===== src/rtl/mem_pkg.sv =====
// Shared types for the data-memory read-modify-write controller:
// funct3 encodings, controller states and byte-lane constants.
package mem_pkg;

    typedef enum logic [2:0] {
        MEM_B  = 3'b000,
        MEM_H  = 3'b001,
        MEM_W  = 3'b010,
        MEM_BU = 3'b100,
        MEM_HU = 3'b101
    } mem_funct3_e;

    typedef enum logic [2:0] {
        IDLE        = 3'd0,
        LOAD_DATA   = 3'd1,
        STORE_MERGE = 3'd2,
        STORE_WRITE = 3'd3,
        ERROR_RESP  = 3'd4
    } mem_state_e;

    localparam logic [1:0] LANE_0 = 2'd0;
    localparam logic [1:0] LANE_1 = 2'd1;
    localparam logic [1:0] LANE_2 = 2'd2;
    localparam logic [1:0] LANE_3 = 2'd3;

endpackage


===== src/rtl/memory_lane_align.sv =====
// Combinational lane alignment: load extract/extend and sub-word store merge.
// Ports: word_i (RAM word), lane_i, funct3_i, wdata_i -> load_o, merge_o.
module memory_lane_align
    import mem_pkg::*;
(
    input  logic [31:0] word_i,
    input  logic [1:0]  lane_i,
    input  logic [2:0]  funct3_i,
    input  logic [31:0] wdata_i,
    output logic [31:0] load_o,
    output logic [31:0] merge_o
);

    logic [7:0]  byte_sel;
    logic [15:0] half_sel;
    logic [4:0]  byte_off;
    logic [4:0]  half_off;

    always_comb begin
        byte_off = {lane_i, 3'b000};
        half_off = (lane_i == LANE_2) ? 5'd16 : 5'd0;
        byte_sel = word_i[byte_off +: 8];
        half_sel = word_i[half_off +: 16];

        case (funct3_i)
            MEM_B:   load_o = {{24{byte_sel[7]}}, byte_sel};
            MEM_H:   load_o = {{16{half_sel[15]}}, half_sel};
            MEM_BU:  load_o = {24'd0, byte_sel};
            MEM_HU:  load_o = {16'd0, half_sel};
            default: load_o = word_i;
        endcase

        merge_o = word_i;
        case (funct3_i)
            MEM_B:   merge_o[byte_off +: 8]  = wdata_i[7:0];
            MEM_H:   merge_o[half_off +: 16] = wdata_i[15:0];
            default: merge_o = word_i;
        endcase
    end

endmodule


===== src/rtl/memory_rmw_controller.sv =====
// Data-memory controller: turns RISC-V loads/stores into word RAM accesses,
// with read-modify-write for SB/SH and extract/extend for sub-word loads.
// Ports: clock/reset, req_* request (ready in IDLE), resp_* one-cycle
// response, ram_read_* to RAM port A, ram_write_* to the RAM write port.
module memory_rmw_controller
    import mem_pkg::*;
#(
    parameter int RAM_A_WIDTH = 12
) (
    input  logic                   clock,
    input  logic                   reset,
    input  logic                   req_valid,
    output logic                   req_ready,
    input  logic                   req_write,
    input  logic [2:0]             req_funct3,
    input  logic [31:0]            req_address,
    input  logic [31:0]            req_wdata,
    output logic                   resp_valid,
    output logic                   resp_error,
    output logic [31:0]            resp_rdata,
    output logic [RAM_A_WIDTH-1:0] ram_read_address,
    input  logic [31:0]            ram_read_data,
    output logic [RAM_A_WIDTH-1:0] ram_write_address,
    output logic [31:0]            ram_write_data,
    output logic                   ram_write_enable
);

    localparam int AW = RAM_A_WIDTH;

    mem_state_e    state_q, state_d;
    logic [AW-1:0] widx_q, widx_d;
    logic [1:0]    lane_q, lane_d;
    logic [2:0]    f3_q, f3_d;
    logic [31:0]   wdata_q, wdata_d;
    logic          resp_valid_q, resp_valid_d;
    logic          resp_error_q, resp_error_d;
    logic          is_load_q, is_load_d;
    logic          we_q, we_d;
    logic [AW-1:0] wa_q, wa_d;
    logic [31:0]   wd_q, wd_d;

    logic          accept;
    logic          req_err;
    logic          bad_f3;
    logic [AW-1:0] req_widx;
    logic [31:0]   load_word;
    logic [31:0]   merge_word;

    assign req_widx  = req_address[AW+1:2];
    assign req_ready = (state_q == IDLE);
    assign accept    = req_valid && req_ready;

    always_comb begin
        case (req_funct3)
            MEM_B:   bad_f3 = 1'b0;
            MEM_H:   bad_f3 = req_address[0];
            MEM_W:   bad_f3 = |req_address[1:0];
            MEM_BU:  bad_f3 = req_write;
            MEM_HU:  bad_f3 = req_write | req_address[0];
            default: bad_f3 = 1'b1;
        endcase
        req_err = bad_f3 | (|req_address[31:AW+2]);
    end

    memory_lane_align u_align (
        .word_i   (ram_read_data),
        .lane_i   (lane_q),
        .funct3_i (f3_q),
        .wdata_i  (wdata_q),
        .load_o   (load_word),
        .merge_o  (merge_word)
    );

    // RAM data for the load arrives in LOAD_DATA, the one cycle is_load_q is set.
    assign resp_valid        = resp_valid_q;
    assign resp_error        = resp_error_q;
    assign resp_rdata        = is_load_q ? load_word : 32'd0;
    assign ram_read_address  = (state_q == IDLE) ? req_widx : widx_q;
    assign ram_write_address = wa_q;
    assign ram_write_data    = wd_q;
    assign ram_write_enable  = we_q;

    always_comb begin
        state_d      = state_q;
        widx_d       = widx_q;
        lane_d       = lane_q;
        f3_d         = f3_q;
        wdata_d      = wdata_q;
        resp_valid_d = 1'b0;
        resp_error_d = 1'b0;
        is_load_d    = 1'b0;
        we_d         = 1'b0;
        wa_d         = wa_q;
        wd_d         = wd_q;

        unique case (state_q)
            IDLE: begin
                if (accept) begin
                    widx_d  = req_widx;
                    lane_d  = req_address[1:0];
                    f3_d    = req_funct3;
                    wdata_d = req_wdata;
                    if (req_err) begin
                        state_d      = ERROR_RESP;
                        resp_valid_d = 1'b1;
                        resp_error_d = 1'b1;
                    end else if (!req_write) begin
                        state_d      = LOAD_DATA;
                        resp_valid_d = 1'b1;
                        is_load_d    = 1'b1;
                    end else if (req_funct3 == MEM_W) begin
                        // Full word: no read needed, write next cycle.
                        state_d      = STORE_WRITE;
                        resp_valid_d = 1'b1;
                        we_d         = 1'b1;
                        wa_d         = req_widx;
                        wd_d         = req_wdata;
                    end else begin
                        state_d = STORE_MERGE;
                    end
                end
            end
            STORE_MERGE: begin
                state_d      = STORE_WRITE;
                resp_valid_d = 1'b1;
                we_d         = 1'b1;
                wa_d         = widx_q;
                wd_d         = merge_word;
            end
            LOAD_DATA, STORE_WRITE, ERROR_RESP: begin
                state_d = IDLE;
            end
            default: begin
                state_d = IDLE;
            end
        endcase
    end

    always_ff @(posedge clock or posedge reset) begin
        if (reset) begin
            state_q      <= IDLE;
            widx_q       <= '0;
            lane_q       <= '0;
            f3_q         <= '0;
            wdata_q      <= '0;
            resp_valid_q <= 1'b0;
            resp_error_q <= 1'b0;
            is_load_q    <= 1'b0;
            we_q         <= 1'b0;
            wa_q         <= '0;
            wd_q         <= '0;
        end else begin
            state_q      <= state_d;
            widx_q       <= widx_d;
            lane_q       <= lane_d;
            f3_q         <= f3_d;
            wdata_q      <= wdata_d;
            resp_valid_q <= resp_valid_d;
            resp_error_q <= resp_error_d;
            is_load_q    <= is_load_d;
            we_q         <= we_d;
            wa_q         <= wa_d;
            wd_q         <= wd_d;
        end
    end

endmodule


===== config.mk =====
export PLATFORM = ihp-sg13g2
export DESIGN_NAME = memory_rmw_controller
export DESIGN_NICKNAME = d
export VERILOG_FILES = /design/src/rtl/mem_pkg.sv /design/src/rtl/memory_lane_align.sv /design/src/rtl/memory_rmw_controller.sv
export SDC_FILE = /design/constraint.sdc
export NUM_CORES = 1
export LEC_CHECK = 0
export ABC_CLOCK_PERIOD_IN_PS = 1850
export BUFFER_PORTS_ARGS = -buffer_cell sg13g2_buf_2
export CAP_MARGIN = 15
export CORE_MARGIN = 22
export CORE_UTILIZATION = 47
export DETAILED_ROUTE_END_ITERATION = 12
export PLACE_DENSITY = 0.77
export SYNTH_ARGS = -nofsm -noshare
export SYNTH_HDL_FRONTEND = slang
export SYNTH_SLANG_ARGS = --single-unit

===== constraint.sdc =====
create_clock -name clock -period 1.85 [get_ports clock]
set_input_delay 0.0925 -clock clock [delete_from_list [all_inputs] [get_ports clock]]
set_output_delay 0.0925 -clock clock [all_outputs]
set_load 0.02 [all_outputs]

* Word level (Yosys, flattened, before mapping)
Cells that the tools add are included.
** Word-level totals
- Output and inout port bits :: 92
- Register bits :: 84
** Operators by class
- Shifts and indexed selects :: 6
- Add/subtract/negate cells :: 2
- Muxes and demuxes :: 39
- Reductions and logical operators :: 9
- Equality and inequality tests :: 13
- Bitwise logic cells :: 2
** Operators by type and width (count)
- 32-bit two-way mux :: 5
- 32-bit case mux with 2 select lines :: 2
- 32-bit case mux with 4 select lines :: 1
- 32-bit bitwise mux :: 2
- 12-bit two-way mux :: 5
- 16-bit by 7-bit variable shift with 32-bit output, first input constant :: 1
- 8-bit by 7-bit variable shift with 32-bit output, first input constant :: 1
- 16-bit by 7-bit indexed part select with 32-bit output :: 1
- 32-bit by 6-bit indexed part select with 16-bit output :: 1
- 32-bit by 6-bit indexed part select with 8-bit output :: 1
- 8-bit by 7-bit indexed part select with 32-bit output :: 1
- 12-bit case mux with 2 select lines :: 1
- 18-bit OR reduction :: 1
- 1-bit two-way mux :: 15
- 5-bit negator with 7-bit output :: 2
- 3-bit equality test, second input constant :: 4
- 3-bit zero test :: 3
- 3-bit by 1-bit equality test with 1-bit output, second input constant :: 2
- 3-bit by 2-bit equality test with 1-bit output, second input constant :: 2
- 3-bit two-way mux :: 2
- 2-bit by 1-bit != test with 1-bit output, second input constant :: 3
- 3-bit case mux with 2 select lines :: 1
- 5-bit two-way mux :: 1
- 1-bit case mux with 5 select lines :: 1
- other kinds (10) :: 12

* Longest topological paths before layout
Gate-level depths: netlist of run 1.
- Depth in word-level cells :: 7
- Gate-level depth with buffers :: 9

* By module
A second synthesis of run 1 with hierarchy kept.
** Unflattened totals
- Cells, all modules :: 568
- Area total of the unflattened synthesis :: 10813.5 µm²
** Modules (own cells, without submodules)
- memory_rmw_controller :: seq. area each 4898.9 µm², instances 1, cells each 342, area each 8602.1 µm²
- memory_lane_align :: seq. area each 0.0 µm², instances 1, cells each 226, area each 2211.4 µm²

* Least setup slack after synthesis of run 1
No wires, ideal clock.
- Kind :: register to register
- Start :: reg state_q[0]
- End :: reg wd_q[30] (netlist: ram_write_data[30])
- Library setup time :: 128 ps
- Path buffers :: 4
- Arrival time :: 1108 ps
- Cell stages (with the launch flop) :: 10
- Path slack :: 613 ps
- Data required time :: 1722 ps
- Path through :: dfrbpq_1 or2_1 buf_4 nor4_2 buf_4 nand4_1 buf_4 buf_8 a221oi_1 a21oi_1
** Between the ends
- Word-level cells in the longest chain between the ends :: 4
** RTL lines
- from (decl) :: RTL line memory_rmw_controller.sv:30 : mem_state_e state_q, state_d;
- from (signal assigned) :: RTL line memory_rmw_controller.sv:153 : state_q <= state_d;
- 3-bit zero test :: RTL line memory_rmw_controller.sv:50, memory_rmw_controller.sv:96
- 1-bit logical AND :: RTL line memory_rmw_controller.sv:51 : assign accept = req_valid && req_ready;
- 2-bit by 1-bit != test with 1-bit output (no line)
- 5-bit AND reduction (no line)
- to (signal assigned) :: RTL line memory_rmw_controller.sv:163 : wd_q <= wd_d;
- to (decl) :: RTL line memory_rmw_controller.sv:40 : logic [31:0] wd_q, wd_d;
Several ways; a longest one is shown, not always the timed one.
A chain may end at the register's enable or synchronous reset.

* Worst setup path in the final report of run 1
- Start :: reg lane_q[1]
- End :: out resp_rdata[21]
** Between the ends
- Word-level cells in the longest chain between the ends :: 5
** RTL lines
- from (decl) :: RTL line memory_rmw_controller.sv:32 : logic [1:0] lane_q, lane_d;
- from (signal assigned) :: RTL line memory_rmw_controller.sv:155 : lane_q <= lane_d;
- 2-bit equality test :: RTL line memory_lane_align.sv:21 : half_off = (lane_i == LANE_2) ? 5'd16 : 5'd0;
- 5-bit two-way mux :: RTL line memory_lane_align.sv:21
- 32-bit by 6-bit indexed part select with 16-bit output :: RTL line memory_lane_align.sv:23 : half_sel = word_i[half_off +: 16];
- 32-bit case mux with 4 select lines * :: RTL line memory_lane_align.sv:25 : case (funct3_i)
- 32-bit two-way mux * :: RTL line memory_rmw_controller.sv:77 : assign resp_rdata = is_load_q ? load_word : 32'd0;
- to (decl) :: RTL line memory_rmw_controller.sv:20 : output logic [31:0] resp_rdata,
Mark *: on every way between the ends. The rest lies on a longest branch, timed or not.

==> results.sh, run 1 <==
export IMPL_synth_area_um2=9190
export IMPL_drt_vias_per_instance=6.53
export IMPL_detail_route_wirelength_um=27100
export IMPL_placement_cell_area_um2=11000
export IMPL_hold_path_startpoint="ram_read_data[12]"
export IMPL_fin_hold_ws_ns=0.00818
export IMPL_clk_path_buf_depth=2
export IMPL_largest_net_degree_at_the_start_of_global_routing=17
export IMPL_drv_slew=0
export IMPL_syn_avg_cell_area_um2=16.0
export IMPL_finish_utilization_pct=64.3
export IMPL_timing_final_setup_violations=0
export IMPL_drtIter0Drc=474
export IMPL_dr_total_vias=5524
export IMPL_worst_setup_path_start_kind="flop"
export IMPL_htree_levels=4
export IMPL_power_per_cell_area_nw_per_um2=422
export IMPL_vdd_ir_max_v=0.00511
export IMPL_tightest_slew_ns=0.373
export IMPL_postCtsSetupBuffers=0
export IMPL_ff2ff_setup_slack_ns=0.21
export IMPL_seq_area_frac_synth_pct=44.8
export IMPL_synthFlopType="dfrbpq_1"
export IMPL_numClockSinks=84
export IMPL_distinct_cells_synth=31
export IMPL_total_power_mw=5.16
export IMPL_grt_ovfl_total=0
export IMPL_most_frequent_cell_after_synthesis="dfrbpq_1"
export IMPL_fin_setup_tns_ns=0
export IMPL_coreArea_um2=19000
export IMPL_clkLatencyLatePin_ns=0.30
export IMPL_numPlacedInstances=793
export IMPL_ys_top_cells_by_area="dfrbpq_1 45%, a221oi_1 10%, mux2_1 8.1%"
export IMPL_wire_length_of_the_first_global_routing_pass_um=39700
export IMPL_drtPass1Iterations=4
export IMPL_grt_usage_pct=10.6
export IMPL_power_share_combinational_pct=12.1
export IMPL_post_dp_hpwl_um=22100
export IMPL_stdcell_area_um2=12200
export IMPL_num_antenna_cells=0
export IMPL_netlist_area_leader_share_pct=44.8
export IMPL_min_period_over_period_pct=93.0
export IMPL_grt_pass1_vias=5394
export IMPL_hold_path_endpoint="ram_write_data[12]$_DFFE_PP0P_"
export IMPL_clkSlewWorstSetupHoldPaths_ns=0.03
export IMPL_grt_antenna_before_repair=0
export IMPL_port_buffers=194
export IMPL_synthCells=575
export IMPL_crit_type="flop to output pin"
export IMPL_max_slew_margin_rel_pct=85.1
export IMPL_critical_path_max_stage_delay_ns=0.23
export IMPL_p_switching_mw=0.995
export IMPL_rsz0062_at_grt="no"
export IMPL_min_delay_path_depth=3
export IMPL_yosysTopAreaCell="dfrbpq_1"
export IMPL_clk_root_buffer_cell="buf_8"
export IMPL_rr_endpoint="ram_write_address[1]$_DFFE_PP0P_"
export IMPL_mappedNetlistNets=678
export IMPL_synth_ff_latch_count=84
export IMPL_static_leakage_power_nw=523
export IMPL_finalWeightedCongestion=0.599
export IMPL_yosysWarningCount=1
export IMPL_path_max_fanout=8
export IMPL_rr_startpoint="state_q[0]$_DFFE_PP0P_"
export IMPL_worst_path_max_delay_cell="dfrbpq_1"
export IMPL_outcome="finished, violations left"
export IMPL_row_count=36
export IMPL_initial_core_util_pct=48.3
export IMPL_share_seq_of_total_power_pct=51.2
export IMPL_clockPowerShare_pct=36.7
export IMPL_ioPinCount=195
export IMPL_wire_per_inst_um=32.0
export IMPL_pins_over_their_fanout_limit=1
export IMPL_worstHoldPathType="primary input to flop"
export IMPL_drive_above_1_share_pct=26.1
export IMPL_cts_buffers=17
export IMPL_tapCellCount=0
export IMPL_fp_dieW_um=184
export IMPL_worst_clock_skew_ns=0.00800
export IMPL_drc_violation_count_after_routing=0
export IMPL_least_setup_slack_across_all_paths_after_layout_ns=0.129
export IMPL_internal_power_mw=4.16
export IMPL_worstSetupEndpointType="output pin"
export IMPL_p_sw_share_pct=19.3
export IMPL_synth_cells_most_frequent="84 x dfrbpq_1, 66 x a21oi_1, 65 x a221oi_1"
export IMPL_min_period_ns=1.72
export IMPL_dieHeight_um=184
export IMPL_placement_setup_worst_slack_ns=0.245
export IMPL_timing_max_cap_violations=0
export IMPL_required_ns=1.76
export IMPL_area_delta_synth_final_pct=33.0
export IMPL_total_die_area_um2=33800
export IMPL_hold_viol=0
export IMPL_nets=939
export IMPL_antenna_violating_nets_post_route=0
export IMPL_tritoncts_clock_tree="done"
export IMPL_reg2reg_path_depth=7
export IMPL_instances_no_fill=846
export IMPL_cp_data_arrival_time_ns=1.63
export IMPL_crit_chain="nor2b_1, mux2_1, o21ai_1, a21o_1, buf_1, a21oi_1, buf_2"
export IMPL_fmaxAchievable_mhz=581
export IMPL_failed_checks="fanout limit"
## layout by cell type (no fill, tap or decap), types with 2 or more instances in the layout
master / instances
nand2_1: 46
nor4_1: 3
a21o_1: 3
nand2b_1: 14
nor3_2: 3
dlygate4sd3_1: 24
a22oi_1: 3
buf_4: 2
nor3_1: 5
or2_1: 3
and2_1: 51
nor2b_1: 2
a21oi_1: 66
o21ai_1: 46
dfrbpq_1: 84
a221oi_1: 65
inv_1: 34
and4_1: 2
nor2_1: 47
and3_1: 2
nand3_1: 6
buf_2: 196
mux2_1: 41
buf_16: 16
buf_1: 74
## final cells by class
class / count / area (um^2)
fill: 932 / 6780
multi-input combinational: 415 / 4440
sequential: 84 / 4120
timing repair buffer: 296 / 2740
clock buffer: 17 / 749
inverter: 22 / 120
clock inverter: 12 / 65.3
## flip-flops by register name (all words and copies together) (netlist names), 2 cells and up
signal,count
ram_write_address,12
wdata_q,16
widx_q,12
state_q,3
f3_q,3
ram_write_data,32
lane_q,2
## worst max-delay path, delay by kind of cell, from the launching register on
family,cells,cell delay (ns)
compound gates,3,0.37
buf+inv,2,0.30
flops,1,0.23
simple gates,1,0.23
mux,1,0.21
## logic make-up (layout without fill, tap and decap cells)
group / after synthesis / after routing / share of synthesized area [%]
buffers and inverters: 76 / 347 / 6.89
DFF: 84 / 84 / 44.8
AOI/OAI and AO/OA: 183 / 183 / 22.1
and+or+nand+nor: 189 / 189 / 17.6
muxes: 42 / 42 / 8.51
xor gates and xnor gates: 1 / 1 / 0.158
## power groups by stage
stage               sequential (mW)  combinational, mW  clock, mW
floorplan                      2.64              0.373          0
global placement               2.66              0.558          0
detailed placement             2.66              0.575          0
CTS                            2.64              0.602       1.91
global route                   2.65              0.669       1.99
finish                         2.64              0.622       1.89
## worst max-delay path by stage
stage                                       from                               end  slack, ns  cells past startpoint
final                      lane_q[1]$_DFFE_PP0P_                    resp_rdata[21]       0.13                      7
after global routing      state_q[0]$_DFFE_PP0P_               ram_read_address[0]     0.0005                      8
after CTS                 state_q[0]$_DFFE_PP0P_               ram_read_address[0]       0.14                      8
after detailed placement  state_q[0]$_DFFE_PP0P_  ram_write_address[4]$_DFFE_PP0P_       0.24                      7
after global placement    state_q[0]$_DFFE_PP0P_    ram_write_data[21]$_DFFE_PP0P_       0.37                      7
after floorplan                            reset               f3_q[0]$_DFFE_PP0P_       0.09                      1
## what timing repair did
item	CTS	global route
gates resized for setup	0	0
hold endpoints to repair	18	6
hold buffers	18	6
## routing by layer
layer	vias up	wire length (um)	global-route usage, %
Metal3	252	10900	14.8
Metal1	2677	-	-
Metal4	2	1320	0.0803
Metal2	2593	14800	29.0
Metal5	-	1	0
(Power assumes the default switching activity.)
==> run 2: changes to the inputs <==
--- a/config.mk
+++ b/config.mk
@@ -9,9 +9,10 @@
 export BUFFER_PORTS_ARGS = -buffer_cell sg13g2_buf_2
 export CAP_MARGIN = 15
 export CORE_MARGIN = 22
-export CORE_UTILIZATION = 47
+export CORE_UTILIZATION = 48
 export DETAILED_ROUTE_END_ITERATION = 12
-export PLACE_DENSITY = 0.77
+export PLACE_DENSITY = 0.76
 export SYNTH_ARGS = -nofsm -noshare
 export SYNTH_HDL_FRONTEND = slang
+export SYNTH_HIERARCHICAL = 1
 export SYNTH_SLANG_ARGS = --single-unit
==> run 2 against run 1 <==
Compared with the run above: the flow still finishes with violations (fanout limit); maximum frequency increased by 1.5%; critical path depth increased by 1; flip-flop and latch count unchanged; area after synthesis increased by 6.0%; sequential power increased by 7.6%; critical endpoint is now resp_rdata[29].
==> results.sh, run 2 <==
export IMPL_outcome="finished, violations left"
export IMPL_failed_checks="fanout limit"
export IMPL_clk_root_buffer_cell="buf_8"
export IMPL_antenna_violating_nets_post_route=0
export IMPL_rsz0062_at_grt="no"
export IMPL_fin_setup_tns_ns=0
export IMPL_maxUsedRoutingLayer="Metal5"
export IMPL_worstHoldPathType="primary input to flop"
export IMPL_fmaxAchievable_mhz=590
export IMPL_grt_ovfl_total=0
export IMPL_finalWeightedCongestion=0.604
export IMPL_power_per_cell_area_nw_per_um2=453
export IMPL_layout_cells_most_common="buf_2"
export IMPL_min_period_over_period_pct=91.6
export IMPL_clkSlewWorstSetupHoldPaths_ns=0.03
export IMPL_mappedNetlistNets=639
export IMPL_worstSetupEndpointType="output pin"
export IMPL_required_ns=1.76
export IMPL_coreArea_um2=19900
export IMPL_wire_per_inst_um=31.7
export IMPL_detail_route_wirelength_um=25400
export IMPL_initial_core_util_pct=49.0
export IMPL_area_delta_synth_final_pct=29.4
export IMPL_largest_register_ffs=32
export IMPL_timing_final_setup_violations=0
export IMPL_timing_max_cap_violations=0
export IMPL_row_count=37
export IMPL_grt_pass1_vias=5074
export IMPL_metal4_wirelength_um=937
export IMPL_num_antenna_cells=0
export IMPL_mostFrequentLayoutCells="197 x buf_2, 132 x mux2_1, 84 x dfrbpq_1, 55 x buf_1, 42 x o21ai_1"
export IMPL_min_period_ns=1.70
export IMPL_cp_data_arrival_time_ns=1.60
export IMPL_numClockSinks=84
export IMPL_drtIter0Drc=307
export IMPL_max_slew_margin_rel_pct=86.2
export IMPL_worst_setup_path_start_kind="flop"
export IMPL_drive_above_1_share_pct=29.1
export IMPL_layout_filler_cells=976
export IMPL_htree_levels=4
export IMPL_synthCells=536
export IMPL_tightest_slew_ns=0.345
export IMPL_clk_path_buf_depth=2
export IMPL_cts_buffers=17
export IMPL_dr_total_vias=4944
export IMPL_grt_usage_pct=9.57
export IMPL_routedLengthmetal2_um=13000
export IMPL_yosysWarningCount=4
export IMPL_drc_violation_count_after_routing=0
export IMPL_fp_dieW_um=186
export IMPL_tapCellCount=0
export IMPL_crit_type="flop to output pin"
export IMPL_pins_over_their_fanout_limit=1
export IMPL_ioPinCount=195
export IMPL_total_power_mw=5.71
export IMPL_total_die_area_um2=34800
export IMPL_worst_clock_skew_ns=0.0102
export IMPL_metal3_length_um=11400
export IMPL_drtPass1Iterations=4
export IMPL_post_dp_hpwl_um=20800
export IMPL_synth_area_um2=9740
export IMPL_path_max_fanout=8
export IMPL_hold_viol=0
export IMPL_dieHeight_um=186
export IMPL_drv_slew=0
export IMPL_static_leakage_power_nw=558
export IMPL_clkLatencyLatePin_ns=0.30
export IMPL_vdd_ir_max_v=0.00829
export IMPL_port_buffers=194
export IMPL_grt_antenna_before_repair=0
export IMPL_largest_net_degree_at_the_start_of_global_routing=17
export IMPL_wire_length_of_the_first_global_routing_pass_um=36900
export IMPL_tritoncts_clock_tree="done"
export IMPL_nets=895
export IMPL_postCtsSetupBuffers=0
export IMPL_drt_vias_per_instance=6.16
export IMPL_syn_avg_cell_area_um2=18.2
==> run 2: changes by cell type in the layout (fill, tap and decap cells not counted), sizes merged, moves of 2 or more <==
cell and change:
mux2 +96, a221oi -58, a21oi -57, nor2 -28, a21o +21, buf -18
and2 -17, nand4 +15, nand3 +13, nand2 -9, a22oi +6, o21ai -4
and4 -2
==> run 2: per-layer routing <==
| metal | GRT usage (%) | vias up |
|---|---|---|
| Metal2 | 23.6 | 2290 |
| Metal1 | - | 2487 |
| Metal5 | 0 | - |
| Metal4 | 0.290 | 2 |
| Metal3 | 15.3 | 165 |
==> run 2: critical path, stage by stage (launching register included) <==
cell,delay (ns)
dfrbpq_1,0.23
buf_2,0.15
mux2_1,0.19
a22oi_1,0.14
a21oi_2,0.13
buf_1,0.15
a21o_1,0.13
and2_1,0.08
buf_2,0.10
==> run 2: cell type report <==
| type | count | area [um^2] | area share [%] |
|---|---|---|---|
| clock buffers | 17 | 749 | 5.95 |
| clock inverters | 12 | 65.3 | 0.518 |
| inverters | 22 | 120 | 0.950 |
| multi-input cells | 388 | 4930 | 39.1 |
| flip-flops and latches | 84 | 4120 | 32.7 |
| repair buffers | 279 | 2620 | 20.8 |
==> run 2: report_power, final <==
group	total [mW]	switching, mW	internal [mW]
clock network	1.90	0.588	1.31
registers	2.84	0.107	2.74
logic	0.970	0.510	0.460
==> run 2: timing repair <==
| action | in CTS | in global routing |
|---|---|---|
| gates resized for setup | 0 | 1 |
| hold buffers | 16 | 9 |
| hold endpoints to repair | 16 | 9 |
| endpoints found under the setup margin | 0 | 16 |
==> run 2: per-stage QoR <==
step           utilization [%]  hold WS (ns)  std cells  cell area [um^2]  worst slack (ns)
5_1_grt                   63.4       0.00158        802             12600           0.00902
3_3_place_gp              57.2         0.258        748             11400             0.478
6_report                  63.4        0.0137        802             12600             0.155
4_1_cts                   62.7      0.000117        793             12500             0.131
3_5_place_dp              57.2         0.260        748             11400             0.410
2_1_floorplan                -         0.151        536              9740            0.0950
==> run 2: path summary, 6_finish.rpt <==
check | end | slack, ns | depth (start not counted) | startpoint
max | resp_rdata[29] | 0.15 | 8 | lane_q[1]$_DFFE_PP0P_
min | wdata_q[2]$_DFFE_PP0P_ | 0.01 | 2 | req_wdata[2]
max reg2reg | f3_q[2]$_DFFE_PP0P_ | 0.35 | 7 | state_q[2]$_DFFE_PP0P_
min reg2reg | ram_write_data[4]$_DFFE_PP0P_ | 0.31 | 1 | ram_write_data[4]$_DFFE_PP0P_
max in group asynchronous | ram_write_data[24]$_DFFE_PP0P_ | 1.10 | 5 | reset
min in group asynchronous | wdata_q[14]$_DFFE_PP0P_ | 0.26 | 3 | reset
==> run 3: changes to the inputs <==
--- a/config.mk
+++ b/config.mk
@@ -5,7 +5,7 @@
 export SDC_FILE = /design/constraint.sdc
 export NUM_CORES = 1
 export LEC_CHECK = 0
-export ABC_CLOCK_PERIOD_IN_PS = 1850
+export ABC_CLOCK_PERIOD_IN_PS = 1400
 export BUFFER_PORTS_ARGS = -buffer_cell sg13g2_buf_2
 export CAP_MARGIN = 15
 export CORE_MARGIN = 22
==> constraint.sdc (replaced) <==
create_clock -name clock -period 1.4 [get_ports clock]
set_input_delay 0.07 -clock clock [delete_from_list [all_inputs] [get_ports clock]]
set_output_delay 0.07 -clock clock [all_outputs]
set_load 0.02 [all_outputs]
==> run 3 against run 2 <==
Compared with the run above: the run ends with fanout limit, setup timing unresolved; non-clock buffer count is 30 higher; final area increased by 4.9%; clock-buffer cell count stayed put; global-route usage is 0.16 points higher; critical endpoint unchanged.
==> results.sh, run 3 (synthesis results as in run 2) <==
export IMPL_grt_antenna_before_repair=0
export IMPL_tapCellCount=0
export IMPL_clk_path_buf_depth=2
export IMPL_post_dp_hpwl_um=21200
export IMPL_drtIter0Drc=318
export IMPL_least_setup_slack_across_all_paths_after_layout_ns=-0.0211
export IMPL_path_max_fanout=6
export IMPL_detail_route_wirelength_um=25900
export IMPL_stdcell_area_um2=13200
export IMPL_dieHeight_um=186
export IMPL_numClockSinks=84
export IMPL_finalWeightedCongestion=0.604
export IMPL_placement_cell_area_um2=11500
export IMPL_placement_setup_worst_slack_ns=0.0528
export IMPL_clkSlewWorstSetupHoldPaths_ns=0.03
export IMPL_fp_dieW_um=186
export IMPL_worst_setup_path_start_kind="flop"
export IMPL_worstSetupEndpointType="output pin"
export IMPL_hold_viol=0
export IMPL_tritoncts_clock_tree="done"
export IMPL_row_count=37
export IMPL_timing_final_setup_violations=11
export IMPL_antenna_violating_nets_post_route=0
export IMPL_grt_usage_pct=9.72
export IMPL_total_die_area_um2=34800
export IMPL_rsz0062_at_grt="yes"
export IMPL_layout_filler_cells=936
export IMPL_layout_cells_most_common="buf_2"
export IMPL_outcome="finished, violations left"
export IMPL_finish_utilization_pct=66.5
export IMPL_cts_buffers=17
export IMPL_timing_max_cap_violations=0
export IMPL_clkLatencyLatePin_ns=0.29
export IMPL_worstHoldPathType="primary input to flop"
export IMPL_required_ns=1.33
export IMPL_drive_above_1_share_pct=32.7
export IMPL_port_buffers=194
export IMPL_drtPass1Iterations=5
export IMPL_vdd_ir_max_v=0.00701
export IMPL_routedLengthmetal2_um=13200
export IMPL_num_antenna_cells=0
export IMPL_nets=925
export IMPL_power_per_cell_area_nw_per_um2=580
export IMPL_initial_core_util_pct=49.0
export IMPL_metal3_length_um=11500
export IMPL_min_period_ns=1.42
export IMPL_wire_per_inst_um=31.1
export IMPL_fmaxAchievable_mhz=704
export IMPL_clk_root_buffer_cell="buf_8"
export IMPL_area_delta_synth_final_pct=35.7
export IMPL_failed_checks="fanout limit, setup timing"
export IMPL_metal4_wirelength_um=1170
export IMPL_worst_clock_skew_ns=0.00352
export IMPL_fin_setup_tns_ns=-0.108
export IMPL_largest_net_degree_at_the_start_of_global_routing=17
export IMPL_largest_register_ffs=32
export IMPL_crit_type="flop to output pin"
export IMPL_tightest_slew_ns=0.299
export IMPL_static_leakage_power_nw=537
export IMPL_max_slew_margin_rel_pct=88.1
export IMPL_htree_levels=4
export IMPL_drv_slew=0
export IMPL_ioPinCount=195
export IMPL_coreArea_um2=19900
export IMPL_mostFrequentLayoutCells="208 x buf_2, 132 x mux2_1, 81 x dfrbpq_1, 46 x buf_1, 42 x o21ai_1"
export IMPL_grt_pass1_vias=5178
export IMPL_cp_data_arrival_time_ns=1.35
export IMPL_drc_violation_count_after_routing=0
export IMPL_wire_length_of_the_first_global_routing_pass_um=37600
export IMPL_grt_ovfl_total=0
export IMPL_min_period_over_period_pct=102
export IMPL_dr_total_vias=5095
export IMPL_drt_vias_per_instance=6.12
export IMPL_pins_over_their_fanout_limit=1
==> run 3: layer usage <==
layer | up-vias | global-route usage (%) | share of wire [%]
Metal1 | 2545 | - | -
Metal2 | 2317 | 24.4 | 51
Metal3 | 233 | 15.5 | 45
Metal4 | 0 | 0.0264 | 4.5
Metal5 | - | 0 | 0
==> run 3: area by class of cell <==
class | instances | area (um^2) | area share [%]
Clock buffer | 17 | 749 | 5.67
Multi-Input combinational cell | 388 | 4940 | 37.4
Inverter | 22 | 123 | 0.933
Sequential cell | 84 | 4120 | 31.2
Clock inverter | 12 | 65.3 | 0.494
Timing Repair Buffer | 309 | 3220 | 24.3
==> run 3: path summary, 6_finish.rpt <==
path | from | to | slack [ns] | cells past startpoint
max | lane_q[1]$_DFFE_PP0P_ | resp_rdata[29] | -0.02 | 7
min | req_wdata[3] | wdata_q[3]$_DFFE_PP0P_ | 0.02 | 2
max reg2reg | lane_q[1]$_DFFE_PP0P_ | ram_write_data[31]$_DFFE_PP0P_ | 0.05 | 8
min reg2reg | ram_write_data[3]$_DFFE_PP0P_ | ram_write_data[3]$_DFFE_PP0P_ | 0.32 | 1
max in group asynchronous | reset | wdata_q[10]$_DFFE_PP0P_ | 0.95 | 4
min in group asynchronous | reset | ram_write_data[29]$_DFFE_PP0P_ | 0.14 | 3
==> run 3: repair_timing <==
action	in CTS	in global routing
hold buffers	34	0
pin swaps	4	3
setup buffers	7	2
resized for setup	21	23
setup endpoints to repair	39	56
hold endpoints to repair	34	0
==> run 3: power by group <==
group / total, mW / internal [mW] / switching [mW]
combinational: 1.40 / 0.695 / 0.701
sequential: 3.76 / 3.62 / 0.141
clock: 2.51 / 1.73 / 0.781
total: 7.67 / 6.05 / 1.62
==> run 3: stage by stage <==
step           instances  hold WS, ns  power (mW)
2_1_floorplan        536        0.128        4.55
6_report             832       0.0193        7.67
4_1_cts              830      0.00434        7.66
3_3_place_gp         761        0.228        4.98
3_5_place_dp         761        0.223        5.03
5_1_grt              832       0.0122        7.90
==> run 3: worst max-delay path, stage by stage (launching register included) <==
cell	delay, ns
dfrbpq_2	0.21
nor2b_2	0.13
mux2_1	0.19
a21oi_2	0.14
buf_8	0.12
a21o_1	0.07
and2_1	0.12
buf_8	0.09
